## src/rtl/fifo_pkg.sv

```systemverilog
// Shared constants, types and index helpers for the FIFO read-side stream adapter.
package fifo_pkg;

    localparam int FIFO_BUF_DEPTH = 3;
    localparam int LEVEL_W        = 2;

    typedef logic [1:0]         buf_idx_t;
    typedef logic [LEVEL_W-1:0] level_t;

    typedef enum logic [1:0] {
        OCC_EMPTY   = 2'd0,
        OCC_PARTIAL = 2'd1,
        OCC_FULL    = 2'd2
    } occ_e;

    // Buffer indices wrap 2 -> 0; value 3 is never produced.
    function automatic buf_idx_t idx_inc(input buf_idx_t idx);
        buf_idx_t nxt;
        if (idx == 2'd2) begin
            nxt = 2'd0;
        end else begin
            nxt = idx + 2'd1;
        end
        return nxt;
    endfunction

    function automatic occ_e occ_of(input level_t lvl);
        occ_e occ;
        case (lvl)
            2'd0:    occ = OCC_EMPTY;
            2'd3:    occ = OCC_FULL;
            default: occ = OCC_PARTIAL;
        endcase
        return occ;
    endfunction

endpackage

```

## src/rtl/fifo_rd_stream_if.sv

```systemverilog
// Valid/ready output stream carrying first-word-fall-through FIFO data.
interface fifo_rd_stream_if #(
    parameter int WIDTH = 8
);
    logic             m_valid;
    logic             m_ready;
    logic [WIDTH-1:0] m_data;

    modport master (
        output m_valid,
        output m_data,
        input  m_ready
    );

    modport slave (
        input  m_valid,
        input  m_data,
        output m_ready
    );
endinterface

```

## src/rtl/fifo_buf3.sv

```systemverilog
// Three-entry register array: one synchronous write port, one asynchronous read port.
module fifo_buf3
    import fifo_pkg::*;
#(
    parameter int WIDTH = 8
) (
    input  logic             clk,
    input  logic             we_i,
    input  buf_idx_t         waddr_i,
    input  logic [WIDTH-1:0] wdata_i,
    input  buf_idx_t         raddr_i,
    output logic [WIDTH-1:0] rdata_o
);

    logic [WIDTH-1:0] mem_q [FIFO_BUF_DEPTH];

    // Entry storage; contents carry no reset because they are only read while valid.
    always_ff @(posedge clk) begin
        if (we_i) begin
            case (waddr_i)
                2'd0:    mem_q[0] <= wdata_i;
                2'd1:    mem_q[1] <= wdata_i;
                2'd2:    mem_q[2] <= wdata_i;
                default: ;
            endcase
        end
    end

    // Head word read-out.
    always_comb begin
        rdata_o = '0;
        case (raddr_i)
            2'd0:    rdata_o = mem_q[0];
            2'd1:    rdata_o = mem_q[1];
            2'd2:    rdata_o = mem_q[2];
            default: rdata_o = '0;
        endcase
    end

endmodule

```

## src/rtl/fifo_rd_stream.sv

```systemverilog
// Converts the FIFO read-pointer pop interface and 1-cycle memory read into a
// first-word-fall-through valid/ready stream using a credit-managed 3-entry buffer.
module fifo_rd_stream
    import fifo_pkg::*;
#(
    parameter int WIDTH     = 8,
    parameter int BUF_DEPTH = FIFO_BUF_DEPTH
) (
    input  logic                     clk,
    input  logic                     arst,
    input  logic                     empty_i,
    input  logic                     pop_i,
    input  logic [WIDTH-1:0]         rd_data_i,
    output logic                     en_o,
    fifo_rd_stream_if.master         m_if,
    output level_t                   level_o,
    output logic                     ovf_err_o
);

    logic             inflight_q;
    level_t           level_q,  level_d;
    buf_idx_t         head_q,   head_d;
    buf_idx_t         tail_q,   tail_d;
    occ_e             occ_q,    occ_d;
    logic             m_valid_q;
    logic             ovf_err_q;

    logic             drain_s;
    logic             full_s;
    logic             ovf_s;
    logic             capture_s;
    logic [2:0]       credit_sum_s;
    logic [WIDTH-1:0] buf_rdata_s;
    logic             unused_empty_s;

    // The upstream stage already gates pop with empty, so the flag is informational here.
    assign unused_empty_s = empty_i;

    // Credit check uses registered terms only, so m_ready never reaches the pop request.
    assign credit_sum_s = {1'b0, level_q} + {2'b00, inflight_q};
    assign en_o         = ~arst & (credit_sum_s < BUF_DEPTH[2:0]);

    // Capture, drain and next-state pointer/level computation.
    always_comb begin
        drain_s   = m_valid_q & m_if.m_ready;
        full_s    = (occ_q == OCC_FULL);
        ovf_s     = inflight_q & full_s & ~drain_s;
        capture_s = inflight_q & ~ovf_s;

        case ({capture_s, drain_s})
            2'b10:   level_d = level_q + 2'd1;
            2'b01:   level_d = level_q - 2'd1;
            default: level_d = level_q;
        endcase

        if (drain_s) begin
            head_d = idx_inc(head_q);
        end else begin
            head_d = head_q;
        end

        if (capture_s) begin
            tail_d = idx_inc(tail_q);
        end else begin
            tail_d = tail_q;
        end

        occ_d = occ_of(level_d);
    end

    // Occupancy FSM with registered stream outputs and sticky overflow flag.
    always_ff @(posedge clk) begin
        if (arst) begin
            inflight_q <= 1'b0;
            level_q    <= 2'd0;
            head_q     <= 2'd0;
            tail_q     <= 2'd0;
            occ_q      <= OCC_EMPTY;
            m_valid_q  <= 1'b0;
            ovf_err_q  <= 1'b0;
        end else begin
            inflight_q <= pop_i;
            level_q    <= level_d;
            head_q     <= head_d;
            tail_q     <= tail_d;
            occ_q      <= occ_d;
            m_valid_q  <= (occ_d != OCC_EMPTY);
            ovf_err_q  <= ovf_err_q | ovf_s;
        end
    end

    fifo_buf3 #(
        .WIDTH   (WIDTH)
    ) u_buf (
        .clk     (clk),
        .we_i    (capture_s & ~arst),
        .waddr_i (tail_q),
        .wdata_i (rd_data_i),
        .raddr_i (head_q),
        .rdata_o (buf_rdata_s)
    );

    assign m_if.m_valid = m_valid_q;
    assign m_if.m_data  = buf_rdata_s;
    assign level_o      = level_q;
    assign ovf_err_o    = ovf_err_q;

endmodule

```

## src/flat_wrapper.sv

```systemverilog
// flat-port wrapper written by rule: the top's interface ports become plain ports
module fifo_rd_stream_flat import fifo_pkg::*;
#(
    parameter int WIDTH     = 8,
    parameter int BUF_DEPTH = FIFO_BUF_DEPTH
)
  (clk, arst, empty_i, pop_i, rd_data_i, en_o, level_o, ovf_err_o, m_if_m_valid, m_if_m_data, m_if_m_ready);
  fifo_rd_stream_if #(.WIDTH(WIDTH)) m_if_i ();
  input  logic clk;
  input  logic arst;
  input  logic empty_i;
  input  logic pop_i;
  input  logic [WIDTH-1:0] rd_data_i;
  output logic en_o;
  output level_t level_o;
  output logic ovf_err_o;
  output wire logic [$bits(m_if_i.m_valid)-1:0] m_if_m_valid;
  output wire logic [$bits(m_if_i.m_data)-1:0] m_if_m_data;
  input wire logic [$bits(m_if_i.m_ready)-1:0] m_if_m_ready;
  assign m_if_m_valid = m_if_i.m_valid;
  assign m_if_m_data = m_if_i.m_data;
  assign m_if_i.m_ready = m_if_m_ready;
  fifo_rd_stream #(.WIDTH(WIDTH), .BUF_DEPTH(BUF_DEPTH)) u_core (.clk(clk), .arst(arst), .empty_i(empty_i), .pop_i(pop_i), .rd_data_i(rd_data_i), .en_o(en_o), .m_if(m_if_i), .level_o(level_o), .ovf_err_o(ovf_err_o));
endmodule
```

## config.mk

```make
export PLATFORM = ihp-sg13g2
export DESIGN_NAME = fifo_rd_stream_flat
export DESIGN_NICKNAME = d
export VERILOG_FILES = /design/src/rtl/fifo_pkg.sv /design/src/rtl/fifo_rd_stream_if.sv /design/src/rtl/fifo_buf3.sv /design/src/rtl/fifo_rd_stream.sv /design/src/flat_wrapper.sv
export SDC_FILE = /design/constraint.sdc
export NUM_CORES = 1
export LEC_CHECK = 0
export BUFFER_PORTS_ARGS = -buffer_cell sg13g2_buf_2
export CORE_MARGIN = 25
export CORE_UTILIZATION = 44
export DETAILED_ROUTE_END_ITERATION = 6
export PLACE_DENSITY = 0.67
export SETUP_SLACK_MARGIN = 0.15
export SYNTH_ARGS = -nofsm -noshare
export SYNTH_HDL_FRONTEND = slang
export SYNTH_SLANG_ARGS = --single-unit
```

## constraint.sdc

```tcl
create_clock -name clk -period 3.1 [get_ports clk]
set_input_delay 0.155 -clock clk [delete_from_list [all_inputs] [get_ports clk]]
set_output_delay 0.155 -clock clk [all_outputs]
set_load 0.02 [all_outputs]
```

==> results of run 1 <==
-- synth_stat cells, drive strengths merged --
master | instances | share of area (%)
o21ai | 10 | 2.9
and2 | 1 | 0.35
a21oi | 19 | 5.5
or4 | 3 | 1.4
nand3b | 2 | 0.81
nand3 | 3 | 0.87
nor2 | 9 | 2.1
mux2 | 27 | 16
tiehi | 1 | 0.23
inv | 5 | 0.87
nor2b | 12 | 3.5
xnor2 | 1 | 0.46
or2 | 2 | 0.58
nor3 | 1 | 0.29
nand2b | 1 | 0.29
nand4 | 5 | 1.7
dfrbpq | 35 | 55
a221oi | 1 | 0.46
nand2 | 12 | 2.8
buf | 9 | 4.2
-- worst max-delay path by stage --
stage	from	end	slack, ns
floorplan	u_core.m_if.m_valid	u_core.u_buf.mem_q[0][10]	2.04
global placement	m_if_m_ready	u_core.u_buf.mem_q[0][14]	1.90
detailed placement	m_if_m_ready	u_core.u_buf.mem_q[0][13]	1.87
global route	u_core.head_q[0]	m_if_m_data[7]	1.57
CTS	u_core.head_q[0]	m_if_m_data[7]	1.70
finish	u_core.head_q[0]	m_if_m_data[7]	1.73
-- metrics by stage --
stage | hold slack [ns] | power, mW
3_5_place_dp | 0.288 | 0.922
2_1_floorplan | 0.245 | 0.865
4_1_cts | 0.0765 | 1.14
5_1_grt | 0.0638 | 1.19
6_report | 0.0830 | 1.13
3_3_place_gp | 0.283 | 0.914
-- final cells by class --
type                       instances  area [µm²]  share of cell area (%)
tie                               35         254                    6.93
sequential                        35        1710                    46.8
clock inverter                     5        27.2                   0.743
multi-input combinational        109        1240                    33.9
inverter                           5        27.2                   0.743
clock buffer                       9         131                    3.57
timing repair buffer              31         269                    7.33
-- kinds of logic after synthesis --
family | after synthesis | share of synthesized area, %
AO/OA/AOI/OAI | 30 | 8.89
other | 1 | 0.232
AND/OR/NAND/NOR | 51 | 14.7
buffers and inverters | 14 | 5.11
flip-flops | 35 | 54.9
XOR/XNOR | 1 | 0.465
multiplexers | 27 | 15.7
-- per-layer routing --
metal   share of wire, %  up-vias  track usage [%]  routed length (µm)
Metal5                 0        -                0                   0
Metal4               2.3        0                0                 118
Metal3                43       19             6.71                2240
Metal2                54      551             10.9                2810
Metal1                 -      682                -                   -
-- layout by cell type (no fill, tap or decap) --
cell type	Yosys	layout
nand4_1	5	5
or2_1	2	2
nand3_1	3	3
or4_1	3	3
nor3_1	1	1
nor2_1	9	9
nand2_1	12	12
nand3b_1	2	2
buf_2	1	24
nor2b_1	12	12
nand2b_1	1	1
mux2_1	27	27
dfrbpq_1	35	35
and2_2	1	1
o21ai_1	10	10
a221oi_1	1	1
buf_4	0	9
a21oi_1	19	19
xnor2_1	1	1
inv_1	5	10
tiehi	1	35
buf_1	4	7
-- sequential cells by signal (all words and copies together), names as in the netlist --
| signal | count |
|---|---|
| u_core.u_buf.mem_q | 24 |
| u_core.head_q | 2 |
| u_core.level_o | 2 |
| u_core.occ_q | 2 |
| u_core.tail_q | 2 |
| u_core.inflight_q | 1 |
| u_core.m_if.m_valid | 1 |
| u_core.ovf_err_o | 1 |
-- where the power goes --
| part | total [mW] | switching (mW) | internal (mW) |
|---|---|---|---|
| clock | 0.221 | 0.109 | 0.111 |
| combinational | 0.175 | 0.0863 | 0.0889 |
| sequential | 0.737 | 0.0270 | 0.710 |
==> metrics.md, run 1 <==
| Metric | Value |
|---|---|
| Status | `complete, no violations` |
| Finished Layout Cells | `around 230` |
| MaxCap Viol Count | `0` |
| Leakage | `200 nW` |
| Crit-path cells | `buf_1 > buf_1 > buf_1 > a21oi_1 > o21ai_1 > buf_2` |
| IO buf count | `24` |
| RSZ-0062 raised after global routing | `false` |
| Ant. Diodes | `0` |
| Std cell rows | `21` |
| Worst vdd ir | `about 1.8 mV` |
| Critical Path Stages | `6` |
| Slew Viols, Final | `0` |
| Number of global-route vias before repair | `between 1,000 and 1,500` |
| Critical path endpoint category | `primary output` |
| Fmax | `about 730 MHz` |
| Finished Cell Area | `3660 µm²` |
| Crit Path Category | `reg -> out` |
| Reg2reg start | `u_core.m_if.m_valid` |
| Via count | `1,252` |
| Power Dens Cells | `just over 300 nW/µm²` |
| Die footprint | `approximately 18,000 µm²` |
| Root Driver | `buf_4` |
| Setup slack at placement | `1.87 ns` |
| Slew margin rel. | `84.8%` |
| CTS Sinks | `35` |
| Total GRT Usage | `4.29%` |
| Slowest-stage cell, CP | `dfrbpq_1` |
| DRC viols | `0` |
| Final-report setup violation count | `0` |
| Layout Nets | `239` |
| Die X | `approximately 130 µm` |
| Filler Cell Count | `370` |
| Setup_tns | `0 ns` |
| Critical Path RT | `2.94 ns` |
| Via density | `about 5.5` |
| Drt wl/cell | `approximately 23 µm` |
| Pin count of the biggest net entering global routing | `9` |
| Routed Antenna Nets | `0` |
| Die Span Y | `134 µm` |
| FF-to-FF path depth | `4` |
| Post-Place Cells | `approximately 220` |
| Post-CTS sizing | `0` |
| Max-fanout violation count | `0` |
| Initial antenna violation count | `0` |
| Core Util, Final | `55.3%` |
| Slack of the critical path | `1.73 ns` |
| Number of hold violations in the final report | `0` |
| Maximum fanout along the worst path | `8` |
| CTS tree | `done` |
| Post-Synthesis Cell Area | `about 3100 µm²` |
| CTS Hold Bufs | `0` |
| R2R Setup Slk | `~1.9 ns` |
| GPL Wtd Cong | `~0.48` |
| Slew @ Worst Pin | `between 0.3 and 0.4 ns` |
| Hold path depth | `2` |
| Clock skew | `0.00396 ns` |
| Placed cell area | `around 3500 µm²` |
| Worst hold start | `pop_i` |
| First-pass GRT wire length | `8500 µm` |
| Final Cycle Share | `44.1%` |
| Cells after Synth | `roughly 160` |
| Hold crit path type | `in -> reg` |
| CP bufs+invs | `4` |
| Number of synthesis warnings | `2` |
| Share of layout cells above drive strength 1 | `between 10% and 20%` |
| Clk buf depth | `2` |
| Cell family with most CP delay | `buffers and inverters` |
| Area Growth Syn to Fin | `17.3%` |
| First DRT Iteration DRCs | `49` |
| WHS Endpoint | `u_core.inflight_q` |
| Mean post-synth cell area | `~20 µm²` |
| Post-synthesis sequential area ratio | `54.9%` |
| Worst Path Arrival | `1.21 ns` |
| Crit path time final | `around 1.4 ns` |
| Gr ovfl total | `0` |
| DRT Pass-1 Iters | `4` |
| # Taps | `0` |
| Worst path most repeated cell | `buf_1` |
| Synth cell types | `22` |
| CP startpoint kind | `flop` |
| Clock-pin slew of the registers on the worst-case setup and hold paths | `around 0.040 ns` |
| Core Box Area | `around 6600 µm²` |
| I/O Pins | `26` |
| Worst skew pair latency | `about 0.22 ns` |
| Starting Density | `a little under half` |
| FF+latch count, synth | `35` |
| H-tree depth | `3` |
| Worst path max stage delay | `between 0.15 and 0.2 ns` |
| Final Routed Wirelength | `5170 µm` |
| Num CTS Buffers | `9` |
| Worst R2R End | `u_core.u_buf.mem_q[0][8]` |
| Postcts setup bufs | `0` |
| Post-DP HPWL | `3940 µm` |
(Power assumes the default switching activity.)
==> inputs of run 2 (changes only) <==
Settings changed: PLACE_DENSITY 0.67 to 0.7.
Clock period 3.1 ns to 1.1 ns, I/O delays scaled along.
==> run 2 against run 1 <==
  * Worst setup slack got worse by 1.6 ns
  * Critical path type unchanged
  * Sequential share of layout area is 3.8 points lower
  * Cell count rose by 8.7%
  * Die area unchanged
  * Design area up 9.4%
  * Global-route usage fell by 0.056 points
  * Count of clock-buffer cells in the layout is 2 higher
  * Largest cell class unchanged
==> metrics.md, run 2 (synthesis results as in run 1) <==
| Metric | Value |
|---|---|
| Status | `complete, no violations` |
| Setup_tns | `0 ns` |
| Via count | `1,268` |
| Slew margin rel. | `91.9%` |
| IO buf count | `24` |
| Std cell rows | `21` |
| Via density | `5.09` |
| Area Growth Syn to Fin | `28.3%` |
| Slew Viols, Final | `0` |
| Final Cycle Share | `approximately nine tenths` |
| Pin count of the biggest net entering global routing | `9` |
| Critical path endpoint category | `primary output` |
| Maximum fanout along the worst path | `3` |
| Worst Path Arrival | `around 0.9 ns` |
| Die footprint | `18,000 µm²` |
| Clock-pin slew of the registers on the worst-case setup and hold paths | `0.04 ns` |
| Initial antenna violation count | `0` |
| Slew @ Worst Pin | `~0.20 ns` |
| Crit path time final | `around 1 ns` |
| Drt wl/cell | `20.9 µm` |
| DRT Pass-1 Iters | `4` |
| DR WL Metal4 | `80 µm` |
| Leakage | `between 150 and 200 nW` |
| Crit Path Category | `reg -> out` |
| CTS Sinks | `35` |
| Worst skew pair latency | `between 0.2 and 0.25 ns` |
| Finished Cell Area | `approximately 4000 µm²` |
| Most flops, register | `u_core.u_buf.mem_q` |
| Critical Path RT | `1.04 ns` |
| Number of hold violations in the final report | `0` |
| Ant. Diodes | `0` |
| Crit-path cells | `buf_2 > nor2b_2 > buf_2 > nand2_2 > o21ai_1 > buf_2` |
| Starting Density | `between 40% and 50%` |
| Gr ovfl total | `0` |
| Max-fanout violation count | `0` |
| Commonest non-fill, non-tap cell in the layout | `tiehi` |
| Worst path most repeated cell | `buf_2` |
| Total GRT Usage | `between 4 and 5%` |
| Routed Antenna Nets | `0` |
| Fmax | `around 1000 MHz` |
| Placed cell area | `about 3600 µm²` |
| Filler Cell Count | `around 340` |
| H-tree depth | `3` |
| GPL Wtd Cong | `approximately 0.5` |
| Worst path max stage delay | `between 0.15 and 0.2 ns` |
| Hold crit path type | `in -> reg` |
| CP startpoint kind | `flop` |
| MaxCap Viol Count | `0` |
| Slowest-stage cell, CP | `dfrbpq_2` |
| DRC viols | `0` |
| Core Box Area | `between 6000 and 7000 µm²` |
| Metal2 Wirelength | `~2900 µm` |
| Root Driver | `buf_4` |
| I/O Pins | `26` |
| Clock skew | `approximately 0.0083 ns` |
| Layout Nets | `~260` |
| Power Dens Cells | `between 800 and 900 nW/µm²` |
| Most frequent cells in the layout | `tiehi, buf_2, dfrbpq_1` |
| Die X | `~130 µm` |
| Die Span Y | `134 µm` |
| Num CTS Buffers | `9` |
| Worst vdd ir | `about 3.3 mV` |
| First-pass GRT wire length | `around 8000 µm` |
| WL Metal3 | `between 2000 and 2500 µm` |
| # Taps | `0` |
| RSZ-0062 raised after global routing | `true` |
| Post-DP HPWL | `between 3000 and 4000 µm` |
| Final Routed Wirelength | `about 5200 µm` |
| Share of layout cells above drive strength 1 | `around a quarter` |
| Largest register FFs | `24` |
| Number of global-route vias before repair | `~1,300` |
| First DRT Iteration DRCs | `90` |
| CTS tree | `done` |
| Clk buf depth | `2` |
| Final-report setup violation count | `0` |
-- run 2: metal layers --
layer,part of all wire (%),GRT usage [%]
Metal2,55,10.8
Metal3,44,6.62
Metal4,1.5,0
Metal5,0,0
-- run 2: path summary, 6_finish.rpt --
kind / from / end / slack (ns) / depth (start not counted)
worst max-delay path: u_core.head_q[0] / m_if_m_data[7] / 0.12 / 6
worst max register to register: u_core.occ_q[0] / u_core.u_buf.mem_q[0][4] / 0.13 / 5
worst min-delay path: rd_data_i[2] / u_core.u_buf.mem_q[0][2] / 0.03 / 2
worst min register to register: u_core.ovf_err_o / u_core.ovf_err_o / 0.29 / 2
-- run 2: area by class of cell --
| type | count | area, µm² | share of cell area, % |
|---|---|---|---|
| multi-input cells | 109 | 1290 | 32.1 |
| flip-flops and latches | 35 | 1720 | 43.0 |
| tie cells | 35 | 254 | 6.34 |
| clock inverters | 5 | 27.2 | 0.679 |
| repair buffers | 49 | 544 | 13.6 |
| clock buffers | 11 | 145 | 3.62 |
| inverters | 5 | 27.2 | 0.679 |
-- run 2: power by group --
part | switching, mW | total [mW] | internal (mW)
Sequential | 0.0779 | 2.08 | 2.00
Clock | 0.317 | 0.650 | 0.334
Combinational | 0.246 | 0.532 | 0.286
Total | 0.640 | 3.26 | 2.62
-- run 2: repair_timing --
action | 4_1_cts | 5_1_grt
resized for setup | 19 | 10
hold buffers | 1 | 3
setup buffers | 8 | 0
hold endpoints to repair | 1 | 1
pin swaps | 5 | 4
endpoints found under the setup margin | 33 | 41
-- run 2: metrics by stage --
step | hold WS [ns] | util, % | setup slack (ns) | total power, mW | std cells
final | 0.0332 | 60.4 | 0.123 | 3.26 | 249
after floorplan | 0.145 | - | 0.0921 | 2.44 | 193
after global placement | 0.210 | 54.2 | 0.0976 | 2.59 | 221
after CTS | 0.00196 | 59.2 | 0.104 | 3.27 | 246
after global routing | 0.0122 | 60.4 | 0.0339 | 3.41 | 249
after detailed placement | 0.210 | 54.2 | 0.0972 | 2.60 | 221
-- run 2: critical path, delay by kind of cell (launching register included) --
family,cells,cell delay (ns)
AOI/OAI and AO/OA,1,0.04
buffers and inverters,3,0.32
DFF,1,0.19
and+or+nand+nor,2,0.14
==> inputs of run 3 (changes only) <==
Settings changed: SYNTH_HIERARCHICAL set to 1.
==> run 3 against run 2 <==
  * Fmax shrank 6.6%
  * Cell count grew 2.4%
  * Clock power shrank 0.9%
  * Largest cell class unchanged
  * Highest routed layer unchanged
==> metrics.md, run 3 <==
| Metric | Value |
|---|---|
| Status | `complete, no violations` |
| Slew Viols, Final | `0` |
| Sw frac | `19.9%` |
| WHS Endpoint | `u_core/tail_q[0]` |
| Clk pwr share | `19.4%` |
| CTS Sinks | `35` |
| Ant. Diodes | `0` |
| Total GRT Usage | `under 10%` |
| Via density | `5.25` |
| Crit-path cells | `and2_2 > o21ai_1 > nor2_2 > inv_4 > nor3_2 > buf_8 > mux2_1` |
| Cell family with most CP delay | `simple AND/OR/NAND/NOR gates` |
| Part of the power in registers | `between 60 and 70%` |
| Slew @ Worst Pin | `0.202 ns` |
| Drt wl/cell | `around 22 µm` |
| Share of layout cells above drive strength 1 | `28.6%` |
| Worst skew pair latency | `around 0.22 ns` |
| Crit path time final | `1.05 ns` |
| CP startpoint kind | `flop` |
| Reg2reg start | `u_core/m_if.m_valid` |
| Fmax | `approximately 960 MHz` |
| Slew margin rel. | `just over 90%` |
| Most frequent cells in the layout | `tiehi, dfrbpq_1, buf_2, mux2_1, buf_1` |
| Power Dens Cells | `801 nW/µm²` |
| Pin count of the biggest net entering global routing | `9` |
| Final Routed Wirelength | `between 5000 and 6000 µm` |
| Clk buf depth | `2` |
| Die footprint | `around 18,000 µm²` |
| Layout Nets | `about 260` |
| Cells after Synth | `roughly 160` |
| Via count | `1,339` |
| Post-Synthesis Cell Area | `3110 µm²` |
| FF+latch count, synth | `35` |
| DRC viols | `0` |
| Combinational Power Share | `between 10% and 20%` |
| H-tree depth | `3` |
| First DRT Iteration DRCs | `75` |
| Routed Antenna Nets | `0` |
| Std cell rows | `21` |
| I/O Pins | `26` |
| Final Cycle Share | `a little over nine tenths` |
| CP bufs+invs | `2` |
| Mean post-synth cell area | `between 15 and 20 µm²` |
| Post-synthesis sequential area ratio | `approximately 55%` |
| Tot Pwr | `~3.3 mW` |
| Core Util, Final | `between 60 and 70%` |
| Gr ovfl total | `0` |
| Number of hold violations in the final report | `0` |
| First-pass GRT wire length | `between 8000 and 9000 µm` |
| Switching Power | `around 660 µW` |
| Die Span Y | `around 130 µm` |
| Post-DP HPWL | `between 3000 and 4000 µm` |
| Hold crit path type | `in -> reg` |
| Synth cell types | `30` |
| Clock-pin slew of the registers on the worst-case setup and hold paths | `approximately 0.040 ns` |
| Largest register FFs | `24` |
| Slowest-stage cell, CP | `dfrbpq_2` |
| Finished Layout Cells | `approximately 260` |
| Worst R2R End | `u_core/u_buf/mem_q[0][3]` |
| Worst path max stage delay | `0.19 ns` |
| MaxCap Viol Count | `0` |
| Area Growth Syn to Fin | `33.2%` |
| Total internal power | `roughly 2.7 mW` |
| Crit Path Category | `reg -> reg` |
| Setup_tns | `0 ns` |
| Critical path endpoint category | `flop` |
| Worst Path Arrival | `between 1 and 1.5 ns` |
| RSZ-0062 raised after global routing | `true` |
| Die X | `between 100 and 150 µm` |
| Starting Density | `a little under half` |
| IO buf count | `24` |
| Max-fanout violation count | `0` |
| Top post-synthesis cells by count | `dfrbpq_1, mux2_1, nor2b_1, a21oi_1` |
| Most flops, register | `u_core/u_buf/mem_q` |
| Hold path depth | `2` |
| Worst hold start | `arst` |
| Synth top area share | `55.1%` |
| Final-report setup violation count | `0` |
| Number of global-route vias before repair | `1,338` |
| Area leader, netlist | `dfrbpq_1` |
| Post-Place Cells | `about 220` |
| Core Box Area | `between 6000 and 7000 µm²` |
| Initial antenna violation count | `0` |
| Root Driver | `buf_4` |
| # Taps | `0` |
| Synth area leaders | `dfrbpq_1, mux2_1, nor2b_1` |
| Maximum fanout along the worst path | `8` |
| Commonest non-fill, non-tap cell in the layout | `tiehi` |
| DRT Pass-1 Iters | `4` |
| R2R Setup Slk | `roughly 0.054 ns` |
| FF-to-FF path depth | `7` |
| Num CTS Buffers | `9` |
| Number of synthesis warnings | `6` |
| Worst vdd ir | `roughly 5.4 mV` |
| Critical Path RT | `1.20 ns` |
| Leakage | `between 150 and 200 nW` |
| Ys flop type | `dfrbpq_1` |
| CTS tree | `done` |
| Clock skew | `approximately 0.0023 ns` |
| Most common cell in the synthesized netlist | `dfrbpq_1` |
| GPL Wtd Cong | `0.495` |
[run 3: changes by cell type after synthesis, sizes merged, moves of 2 or more]
cell	change
a21oi	-6
a22oi	+2
inv	-2
nand3	-2
nand3b	+2
nor2b	+2
nor3	+2
or4	-3
[run 3: logic make-up after synthesis]
group	share of synthesized area [%]
simple gates	15.9
buf+inv	3.61
other cells	0.466
xor+xnor	0.466
compound gates	8.74
flops	55.1
mux	15.7
[run 3: final cells by class]
cell class	count	area, µm²
fillers	328	2480
flip-flops and latches	35	1720
multi-input cells	110	1320
repair buffers	56	651
tie cells	35	254
clock buffers	11	145
clock inverters	5	27.2
inverters	3	21.8
[run 3: stage by stage]
stage	instance area, µm²	hold slack (ns)	worst slack [ns]
floorplan	3380	0.145	-0.142
global placement	3640	0.209	0.0754
detailed placement	3640	0.210	0.0439
CTS	3920	0.000467	0.0645
global route	4150	0.00462	-0.0371
finish	4150	0.00864	0.0541
[run 3: worst max path at each step]
| stage | from | endpoint | slack, ns | depth (start not counted) |
|---|---|---|---|---|
| after global routing | u_core/m_if.m_valid | u_core/u_buf/mem_q[0][22] | -0.04 | 6 |
| after CTS | u_core/m_if.m_valid | u_core/u_buf/mem_q[0][3] | 0.06 | 7 |
| after global placement | u_core/m_if.m_valid | u_core/u_buf/mem_q[0][5] | 0.08 | 7 |
| final | u_core/m_if.m_valid | u_core/u_buf/mem_q[0][3] | 0.05 | 7 |
| after detailed placement | u_core/m_if.m_valid | u_core/u_buf/mem_q[0][3] | 0.04 | 7 |
| after floorplan | u_core/m_if.m_valid | u_core/u_buf/mem_q[0][0] | -0.14 | 7 |
[run 3: what timing repair did]
action                                  in CTS  in global routing
gates cloned                                 0                  0
endpoints found under the setup margin      33                 38
resized for setup                            9                 28
hold endpoints to repair                     1                  0
hold buffers                                 1                  0
setup buffers                                8                  9
pin swaps                                    4                 12
[run 3: power groups by stage]
stage / Sequential [mW] / Combinational, mW / Clock (mW)
2_1_floorplan: 2.08 / 0.367 / 0
3_3_place_gp: 2.09 / 0.501 / 0
3_5_place_dp: 2.11 / 0.518 / 0
4_1_cts: 2.09 / 0.538 / 0.662
5_1_grt: 2.11 / 0.640 / 0.717
6_report: 2.09 / 0.589 / 0.644
[run 3: per-layer routing]
| layer | wire [µm] | vias to the layer above | GRT usage [%] |
|---|---|---|---|
| Metal5 | 0 | - | 0 |
| Metal1 | - | 727 | - |
| Metal4 | 78 | 0 | 0 |
| Metal2 | 3250 | 590 | 11.7 |
| Metal3 | 2230 | 22 | 6.40 |
